### src/rtl/wb_select_stage_pkg.sv
// Shared definitions for the writeback-select stage: source-select and load
// funct3 encodings plus the buffered entry payload.
package wb_select_stage_pkg;

  localparam int WB_XLEN_MAX = 64;
  localparam int WB_RD_MAX   = 8;

  typedef enum logic [1:0] {
    WB_ALU = 2'd0,
    WB_MEM = 2'd1,
    WB_PC4 = 2'd2,
    WB_IMM = 2'd3
  } wb_sel_e;

  localparam logic [2:0] F3_LB  = 3'b000;
  localparam logic [2:0] F3_LH  = 3'b001;
  localparam logic [2:0] F3_LW  = 3'b010;
  localparam logic [2:0] F3_LBU = 3'b100;
  localparam logic [2:0] F3_LHU = 3'b101;

  // Sized for the widest configuration; narrower builds use the low bits.
  typedef struct packed {
    logic [WB_XLEN_MAX-1:0] data;
    logic [WB_RD_MAX-1:0]   rd;
    logic                   we;
    logic                   misalign;
  } wb_entry_t;

endpackage

### src/rtl/wb_select_stage_load_align_ext.sv
// Combinational load-lane extraction, sign/zero extension and misalignment
// detection for a raw aligned memory word.
module load_align_ext
  import wb_select_stage_pkg::*;
#(
  parameter int XLEN = 32
) (
  input  logic [XLEN-1:0] i_mem_rdata,
  input  logic [1:0]      i_offset,
  input  logic [2:0]      i_funct3,
  output logic [XLEN-1:0] o_data,
  output logic            o_misalign
);

  logic [7:0]  w_byte;
  logic [15:0] w_half;
  logic [31:0] w_word;

  assign w_byte = i_mem_rdata[{i_offset, 3'b000} +: 8];
  assign w_half = i_mem_rdata[{i_offset[1], 4'b0000} +: 16];
  assign w_word = i_mem_rdata[31:0];

  always_comb begin
    o_data     = XLEN'(signed'(w_word));
    o_misalign = (i_offset != 2'b00);
    case (i_funct3)
      F3_LB: begin
        o_data     = XLEN'(signed'(w_byte));
        o_misalign = 1'b0;
      end
      F3_LBU: begin
        o_data     = XLEN'(w_byte);
        o_misalign = 1'b0;
      end
      F3_LH: begin
        o_data     = XLEN'(signed'(w_half));
        o_misalign = i_offset[0];
      end
      F3_LHU: begin
        o_data     = XLEN'(w_half);
        o_misalign = i_offset[0];
      end
      default: ; // LW and unlisted codes share the word path
    endcase
  end

endmodule

### src/rtl/wb_select_stage.sv
// Registered N-way writeback selector with a 2-entry skid FIFO.
// Define WB_LOAD_EXT_EN to enable load extraction, extension and misalign checks.
module wb_select_stage
  import wb_select_stage_pkg::*;
#(
  parameter int XLEN   = 32,
  parameter int REG_AW = 5
) (
  input  logic              clk,
  input  logic              rst_n,
  input  logic              in_valid,
  output logic              in_ready,
  input  logic [1:0]        wb_sel,
  input  logic [XLEN-1:0]   alu_res,
  input  logic [XLEN-1:0]   mem_rdata,
  input  logic [XLEN-1:0]   pc_plus4,
  input  logic [XLEN-1:0]   imm,
  input  logic [2:0]        ld_funct3,
  input  logic [REG_AW-1:0] rd,
  input  logic              reg_write,
  output logic              out_valid,
  input  logic              out_ready,
  output logic [XLEN-1:0]   wb_data,
  output logic [REG_AW-1:0] wb_rd,
  output logic              wb_we,
  output logic              wb_misalign
);

  logic [XLEN-1:0] w_ld_data;
  logic            w_ld_misalign;

`ifdef WB_LOAD_EXT_EN
  load_align_ext #(.XLEN(XLEN)) u_load_align_ext (
    .i_mem_rdata (mem_rdata),
    .i_offset    (alu_res[1:0]),
    .i_funct3    (ld_funct3),
    .o_data      (w_ld_data),
    .o_misalign  (w_ld_misalign)
  );
`else
  assign w_ld_data     = mem_rdata;
  assign w_ld_misalign = 1'b0;
`endif

  logic [XLEN-1:0] w_sel_data;
  logic            w_misalign;
  wb_entry_t       w_entry;

  always_comb begin
    w_sel_data = alu_res;
    case (wb_sel_e'(wb_sel))
      WB_ALU: w_sel_data = alu_res;
      WB_MEM: w_sel_data = w_ld_data;
      WB_PC4: w_sel_data = pc_plus4;
      WB_IMM: w_sel_data = imm;
      default: w_sel_data = alu_res;
    endcase
  end

  assign w_misalign       = (wb_sel_e'(wb_sel) == WB_MEM) && w_ld_misalign;
  assign w_entry.data     = WB_XLEN_MAX'(w_sel_data);
  assign w_entry.rd       = WB_RD_MAX'(rd);
  assign w_entry.we       = reg_write && (rd != '0) && !w_misalign;
  assign w_entry.misalign = w_misalign;

  wb_entry_t  r_mem [0:1];
  logic       r_wr_ptr;
  logic       r_rd_ptr;
  logic [1:0] r_count;
  logic       w_push;
  logic       w_pop;

  // in_ready comes only from the registered count, never from out_ready.
  assign in_ready  = (r_count != 2'd2);
  assign out_valid = (r_count != 2'd0);
  assign w_push    = in_valid && in_ready;
  assign w_pop     = out_valid && out_ready;

  always_ff @(posedge clk) begin
    if (!rst_n) begin
      r_mem[0] <= '0;
      r_mem[1] <= '0;
      r_wr_ptr <= 1'b0;
      r_rd_ptr <= 1'b0;
      r_count  <= 2'd0;
    end else begin
      if (w_push) begin
        r_mem[r_wr_ptr] <= w_entry;
        r_wr_ptr        <= ~r_wr_ptr;
      end
      if (w_pop) begin
        r_rd_ptr <= ~r_rd_ptr;
      end
      case ({w_push, w_pop})
        2'b10:   r_count <= r_count + 2'd1;
        2'b01:   r_count <= r_count - 2'd1;
        default: r_count <= r_count;
      endcase
    end
  end

  wb_entry_t w_head;
  assign w_head      = r_mem[r_rd_ptr];
  assign wb_data     = w_head.data[XLEN-1:0];
  assign wb_rd       = w_head.rd[REG_AW-1:0];
  assign wb_we       = w_head.we;
  assign wb_misalign = w_head.misalign;

endmodule

### config.mk
export PLATFORM = ihp-sg13g2
export DESIGN_NAME = wb_select_stage
export DESIGN_NICKNAME = d
export VERILOG_FILES = /design/src/rtl/wb_select_stage_pkg.sv /design/src/rtl/wb_select_stage_load_align_ext.sv /design/src/rtl/wb_select_stage.sv
export SDC_FILE = /design/constraint.sdc
export NUM_CORES = 1
export LEC_CHECK = 0
export BUFFER_PORTS_ARGS = -buffer_cell sg13g2_buf_2
export CAP_MARGIN = 20
export CORE_ASPECT_RATIO = 0.6
export CORE_UTILIZATION = 55
export DETAILED_ROUTE_END_ITERATION = 6
export PLACE_DENSITY = 0.87
export REMOVE_ABC_BUFFERS = 1
export SLEW_MARGIN = 15
export SYNTH_ARGS = -nofsm -noshare
export SYNTH_HDL_FRONTEND = slang
export SYNTH_SLANG_ARGS = --single-unit
### constraint.sdc
create_clock -name clk -period 2.1 [get_ports clk]
set_input_delay 0.42 -clock clk [delete_from_list [all_inputs] [get_ports clk]]
set_output_delay 0.42 -clock clk [all_outputs]
set_load 0.02 [all_outputs]
==> flow_summary.ini, run 1 <==
[yosys]
number_of_synthesized_register_bits = 81
syn_inst = 491
yosysWarnings = 1
synth.lib_cells_used.distinct = 23
synth-seq-area-share_pct = 47.6
postSynthAreaPerCell_um2 = 17.0
syn-cell-area_um2 = 8340

[cells_and_area]
multi_input_comb_area_um2 = 3610
final_layout_size_suffix_gt1_share_pct = 26.3
antenna_cells_inserted = 0
seqCellArea_um2 = 3970
fin_nets = 924
post-route-util_pct = 78.4
final_cells = 794
n_fill_cell = 573
syn_to_final_growth_pct = 35.2

[routing]
drt-vias-per-instance = 5.40
drt_pre_antenna_iters = 4
drcViolationCount = 0
routed_wirelength_um = 20200
postRouteAntennaNets = 0
routed_wire_length_per_instance_um = 25.4
detail_route.iter0.violations = 230
vias = 4285

[clock_tree]
tritoncts_clock_tree = done
cts.path.max_buffers = 2
clkTransAtPathRegs_ns = 0.03
post-cts-setup-buffer-count = 0
cts-resized-gates = 0
clock-root-buffer = sg13g2_buf_8
clock_sinks = 81
clk-insertion-delay-late_ns = 0.29
ctsHoldBuffers = 0
htreeDepth = 4
cts_made_buffers = 17

[sta]
final_period_minus_worst_setup_slack_ns = 1.68
post-route-period-util_pct = 80.1
setup_total_negative_slack_ns = 0
fin_worst_hold_slack_ns = 0.293
fmaxAchievable_ghz = 0.595
timing.slew.headroom_pct = 80.8
final-setup-viol-count = 0
worst_slew_pin_slew_ns = 0.482
drv_fanout = 1
timing_hold_violations_final = 0
fin_worst_skew_ns = 0.00535
rsz0062_at_grt = false
timing_max_transition_violations_final = 0

[place]
place.gp.congestion = 0.616
detailed_place_hpwl_um = 16600
numPlacedInstances = 762
place.port_buffers = 179

[global_route]
gr-usage-all-layers_pct = 10.4
grt_pass1_vias = 4582
grt.metal2_usage_pct = 23.7
grt_start_max_net_pins = 17
global_route_wire_length_before_repair_um = 30200
globalRoutemetal4Util_pct = 0.206
grt.metal3_usage_pct = 18.3
globalRoute.totalOverflow = 0
grt_antenna_before_repair = 0
grt.busiest_layer = Metal2

[power_and_ir_drop]
power.leakage_nw = 281
p_per_area_nw_per_um2 = 395
max-vdd-ir-drop_uv = 6640

[outcome]
outcome = complete, but fails checks
failing_checks = fanout limit

[min_path]
hold_class = register to register

[worst_setup_path]
critPathArrivalTime_ns = 1.26
timing.critical_path.from_type = register
timing.critical_path.mode_cell = sg13g2_buf_2
cp_slowest_cell = sg13g2_dfrbpq_1
critPathKind = register to output pin
critPathRequiredTime_ns = 1.68
worstSetupEndpointType = output pin
critPathMaxFanout = 8
critPathMaxStageDelay_ns = 0.24
path_cells = buf_2 -> buf_2 -> buf_1 -> nand2_1 -> o21ai_1 -> buf_2

[floorplanning]
start_util_pct = 58.0
design.die.area_um2 = 25300
rows = 24
die_height_um = 130
taps = 0
core_region_area_um2 = 14400
die_width_um = 194
io_pins = 184

[run]
max-cap-violations = 0
layout by cell type (no fill, tap or decap), drive strengths merged:
master  netlist  final
xor2          2      2
dfrbpq       81     81
o21ai       118    118
and2          1      1
nor4          2      2
and4          1      1
nor3          2      2
nor2          3      3
buf          40    248
nor2b         1      1
or2           1      1
tiehi         1     81
mux4         32     32
nand2       156    156
inv          45     60
a21oi         4      4
tielo         1      1
kinds of logic (layout without fill, tap and decap cells):
group,after synthesis,in the layout,share of synthesized area (%)
multiplexers,32,32,14.6
flip-flops,81,81,47.6
other,2,82,0.174
AND/OR/NAND/NOR,167,167,15.0
XOR/XNOR,2,2,0.348
AO/OA/AOI/OAI,122,122,13.3
buffers and inverters,85,308,8.94
registers in the layout, summed over array words and instances (netlist names), named ones only:
register  count
r_mem        76
r_count       2
r_rd_ptr      1
r_wr_ptr      1
worst max-delay path, delay by kind of cell, from the launching register on:
family / cells / cell delay (ns)
buf+inv: 4 / 0.57
flops: 1 / 0.24
simple gates: 1 / 0.10
compound gates: 1 / 0.06
final timing paths:
check,startpoint,to,slack (ns),depth (start not counted)
worst max-delay path,register,wb_data[11],0.42,6
worst min-delay path,r_mem[1][11],r_mem[1][11],0.29,2
worst max register to register,r_count[1],r_mem[0][29],0.62,7
worst min register to register,r_mem[1][11],r_mem[1][11],0.29,2
synthesized netlist by cell type:
master / instances / share of area (%)
sg13g2_nor4_1: 1 / 0.13
sg13g2_a21oi_1: 4 / 0.44
sg13g2_inv_1: 43 / 2.8
sg13g2_dfrbpq_1: 81 / 48
sg13g2_nor2b_2: 1 / 0.15
sg13g2_buf_2: 9 / 0.98
sg13g2_nor4_2: 1 / 0.26
sg13g2_tielo: 1 / 0.087
sg13g2_nand2_2: 1 / 0.13
sg13g2_or2_1: 1 / 0.11
sg13g2_nor3_1: 2 / 0.22
sg13g2_buf_8: 9 / 2.5
sg13g2_nor2_1: 3 / 0.26
sg13g2_mux4_1: 32 / 15
sg13g2_inv_2: 2 / 0.17
sg13g2_nand2_1: 155 / 13
sg13g2_buf_4: 6 / 1.0
sg13g2_o21ai_1: 118 / 13
sg13g2_and2_1: 1 / 0.11
sg13g2_and4_1: 1 / 0.17
sg13g2_buf_1: 16 / 1.4
sg13g2_xor2_1: 2 / 0.35
sg13g2_tiehi: 1 / 0.087
stage by stage:
stage	cell area, um^2	setup slack (ns)	power, mW
final	11300	0.419	4.45
after global routing	11300	0.320	4.59
after CTS	11300	0.429	4.47
after detailed placement	10400	0.454	2.79
after global placement	10400	0.537	2.77
after floorplan	8420	0.365	2.53
routing by layer:
metal	routed length (um)	share of wire [%]	vias up
Metal5	0	0	-
Metal4	647	3.2	0
Metal3	9740	48	100
Metal2	9810	49	1936
Metal1	-	-	2249
report_power, final:
| group | internal [mW] | total, mW | switching, mW |
|---|---|---|---|
| clock network | 1.16 | 1.67 | 0.510 |
| logic | 0.235 | 0.530 | 0.294 |
| registers | 2.23 | 2.26 | 0.0289 |
layout make-up:
cell class              instances  area share (%)
repair buffers                231            17.9
multi-input cells             323            32.0
flip-flops and latches         81            35.2
clock buffers                  17            6.65
tie cells                      82            5.28
clock inverters                15           0.724
inverters                      45            2.21
Note: power is estimated with default switching activity, not from simulation.
==> inputs of run 2 (changes only) <==
--- a/config.mk
+++ b/config.mk
@@ -5,12 +5,13 @@
 export SDC_FILE = /design/constraint.sdc
 export NUM_CORES = 1
 export LEC_CHECK = 0
+export ABC_AREA = 1
 export BUFFER_PORTS_ARGS = -buffer_cell sg13g2_buf_2
 export CAP_MARGIN = 20
 export CORE_ASPECT_RATIO = 0.6
-export CORE_UTILIZATION = 55
+export CORE_UTILIZATION = 53
 export DETAILED_ROUTE_END_ITERATION = 6
-export PLACE_DENSITY = 0.87
+export PLACE_DENSITY = 0.83
 export REMOVE_ABC_BUFFERS = 1
 export SLEW_MARGIN = 15
 export SYNTH_ARGS = -nofsm -noshare
==> constraint.sdc (replaced) <==
create_clock -name clk -period 1.7 [get_ports clk]
set_input_delay 0.34 -clock clk [delete_from_list [all_inputs] [get_ports clk]]
set_output_delay 0.34 -clock clk [all_outputs]
set_load 0.02 [all_outputs]
==> flow_summary.ini, run 2 <==
[sta]
timing_hold_violations_final = 0
rsz0062_at_grt = false
drv_fanout = 1
post-route-period-util_pct = 93.1
final_period_minus_worst_setup_slack_ns = 1.58
fmaxAchievable_ghz = 0.632
timing_max_transition_violations_final = 0
fin_worst_skew_ns = 0.00539
final-setup-viol-count = 0
worst_slew_pin_slew_ns = 0.302
timing.slew.headroom_pct = 88.0

[worst_setup_path]
r2r_setup_slack_ns = 0.28
crit_path_end = wb_data[10]
critPathArrivalTime_ns = 1.24
worstSetupEndpointType = output pin
critPathMaxFanout = 7
cp.depth = 4
reg2reg_depth = 8
worst_reg2reg_path_endpoint = r_mem[0][15]
path_cells = buf_2 -> buf_1 -> mux2_1 -> buf_2
critPathKind = register to output pin
path_buf_inv = 3
path_delay_family = buffers and inverters
critical_path.reg2reg.startpoint = r_count[0]
cp_slowest_cell = sg13g2_dfrbpq_1
timing.critical_path.from_type = register
critPathMaxStageDelay_ns = 0.27
timing.critical_path.mode_cell = sg13g2_buf_2
critPathRequiredTime_ns = 1.36

[place]
place.gp.congestion = 0.611
place.port_buffers = 179
detailed_place_hpwl_um = 18500
numPlacedInstances = 978

[yosys]
most_instantiated_flip_flop_cell_in_the_synthesis_netlist = sg13g2_dfrbpq_1
synth.most_common_cell = sg13g2_nand2_1
syn-cell-area_um2 = 9390
synth.mux.area_fraction_pct = 7.35
synth.top_cells.by_area = sg13g2_dfrbpq_1 (42%), sg13g2_nand2_1 (15%), sg13g2_nor2b_1 (9.4%)
synth-seq-area-share_pct = 42.3
postSynthAreaPerCell_um2 = 13.5
synth-xor-area-share_pct = 0.155
yosysWarnings = 1
main_combinational_cell_family_by_area_after_synthesis = simple AND/OR/NAND/NOR gates
synth_compound_gate_area_share_pct = 0.677
yosys-top-cells-count = sg13g2_nand2_1 (198), sg13g2_nor2b_1 (97), sg13g2_dfrbpq_1 (81)
yosys.area.top_type = sg13g2_dfrbpq_1
number_of_synthesized_register_bits = 81
synth.top_cell.area_share_pct = 42.3
syn_inst = 697
synth-simple-area-share_pct = 41.4
synth.lib_cells_used.distinct = 22

[routing]
routed_wirelength_um = 23100
drt-vias-per-instance = 5.07
vias = 5119
drt_pre_antenna_iters = 4
drcViolationCount = 0
detail_route.iter0.violations = 253
postRouteAntennaNets = 0
routed_wire_length_per_instance_um = 22.9

[power_and_ir_drop]
power.leakage_nw = 352
cellInternalPower_mw = 4.49
switching_power_mw = 1.06
p_per_area_nw_per_um2 = 446
finalPower_mw = 5.55
switching_portion_of_total_power_pct = 19.1
power.share.combinational_pct = 12.7
seq_power_share_pct = 49.9
max-vdd-ir-drop_uv = 15000
share_clk_of_total_power_pct = 37.5

[floorplanning]
core_region_area_um2 = 16800
rows = 26
die_width_um = 207
taps = 0
start_util_pct = 55.7
design.die.area_um2 = 28600
die_height_um = 138
io_pins = 184

[global_route]
globalRoute.totalOverflow = 0
grt.metal3_usage_pct = 20.8
grt.busiest_layer = Metal2
grt_antenna_before_repair = 0
grt_start_max_net_pins = 17
globalRoutemetal4Util_pct = 0.123
gr-usage-all-layers_pct = 10.9
grt_pass1_vias = 5464
grt.metal2_usage_pct = 22.5
global_route_wire_length_before_repair_um = 35500

[clock_tree]
ctsHoldBuffers = 0
cts_made_buffers = 17
cts-resized-gates = 0
clk-insertion-delay-late_ns = 0.30
clock-root-buffer = sg13g2_buf_8
post-cts-setup-buffer-count = 0
cts.path.max_buffers = 2
tritoncts_clock_tree = done
clkTransAtPathRegs_ns = 0.03
clock_sinks = 81
htreeDepth = 4

[min_path]
hold_class = primary input to register
min-delay-start = rd[4]

[cells_and_area]
final_layout_size_suffix_gt1_share_pct = 20.9
layout_commonest_cell = sg13g2_nand2_1
fin_nets = 1140
final_cells = 1010
layout.cells.most_common_list = sg13g2_nand2_1 (198), sg13g2_buf_2 (185), sg13g2_nor2b_1 (97)
top_register = r_mem
largest_register_ffs = 76
antenna_cells_inserted = 0
largestRegisters = r_mem x76, r_count x2
syn_to_final_growth_pct = 32.4

[outcome]
outcome = complete, but fails checks
failing_checks = fanout limit

[run]
max-cap-violations = 0
## run 2: cell count changes after synthesis, moves of 3 or more
| cell | before | now |
|---|---|---|
| sg13g2_nand2_2 | 1 | 5 |
| sg13g2_buf_8 | 9 | 6 |
| sg13g2_nor3_1 | 2 | 33 |
| sg13g2_buf_2 | 9 | 17 |
| sg13g2_nor2b_1 | 0 | 97 |
| sg13g2_nand3_1 | 0 | 73 |
| sg13g2_mux2_1 | 0 | 38 |
| sg13g2_o21ai_1 | 118 | 2 |
| sg13g2_nor2_1 | 3 | 70 |
| sg13g2_nand2_1 | 155 | 198 |
| sg13g2_mux4_1 | 32 | 0 |
| sg13g2_inv_1 | 43 | 39 |
## run 2: routing by layer
| layer | share of wire, % | wire length (um) |
|---|---|---|
| Metal3 | 52 | 12100 |
| Metal4 | 1.7 | 382 |
| Metal5 | 0 | 0 |
| Metal2 | 46 | 10600 |
## run 2: worst min-delay path by stage
stage	slack [ns]	cells after the start	end
floorplan	0.26	1	register
global placement	0.27	1	register
detailed placement	0.29	2	r_mem[1][2]
CTS	0.20	3	r_mem[0][2]
global route	0.20	3	r_mem[0][2]
finish	0.22	3	r_mem[0][5]
## run 2: stage by stage
step	setup TNS (ns)	util (%)	instance area, um^2	setup WS [ns]	hold slack (ns)
after floorplan	-16.22	-	9440	-0.428	0.262
after global placement	0	68.9	11600	0.222	0.268
after detailed placement	0	68.9	11600	0.193	0.286
after CTS	0	73.8	12400	0.0961	0.198
after global routing	0	73.8	12400	0.0399	0.198
final	0	73.8	12400	0.117	0.223
## run 2: power by group through the flow
stage	clock, mW	combinational (mW)	sequential, mW
3_3_place_gp	0	0.677	2.78
5_1_grt	2.18	0.771	2.77
3_5_place_dp	0	0.690	2.79
2_1_floorplan	0	0.369	2.79
4_1_cts	2.09	0.696	2.77
6_report	2.08	0.702	2.77
## run 2: layout make-up
type / instances / area [um^2]
multi-input combinational: 526 / 4650
timing repair buffer: 249 / 2160
inverter: 40 / 223
clock inverter: 15 / 81.6
sequential: 81 / 3970
fill: 810 / 4410
clock buffer: 17 / 749
tie: 82 / 595
## run 2: kinds of logic after synthesis
logic type             count (synthesis)
AND/OR/NAND/NOR                      480
buffers and inverters                 88
flip-flops                            81
multiplexers                          38
AO/OA/AOI/OAI                          7
other                                  2
XOR/XNOR                               1
## run 2: worst min-delay path, stage by stage
cell            delay, ns
sg13g2_buf_2         0.07
sg13g2_nand2_1       0.04
sg13g2_nand2_1       0.04
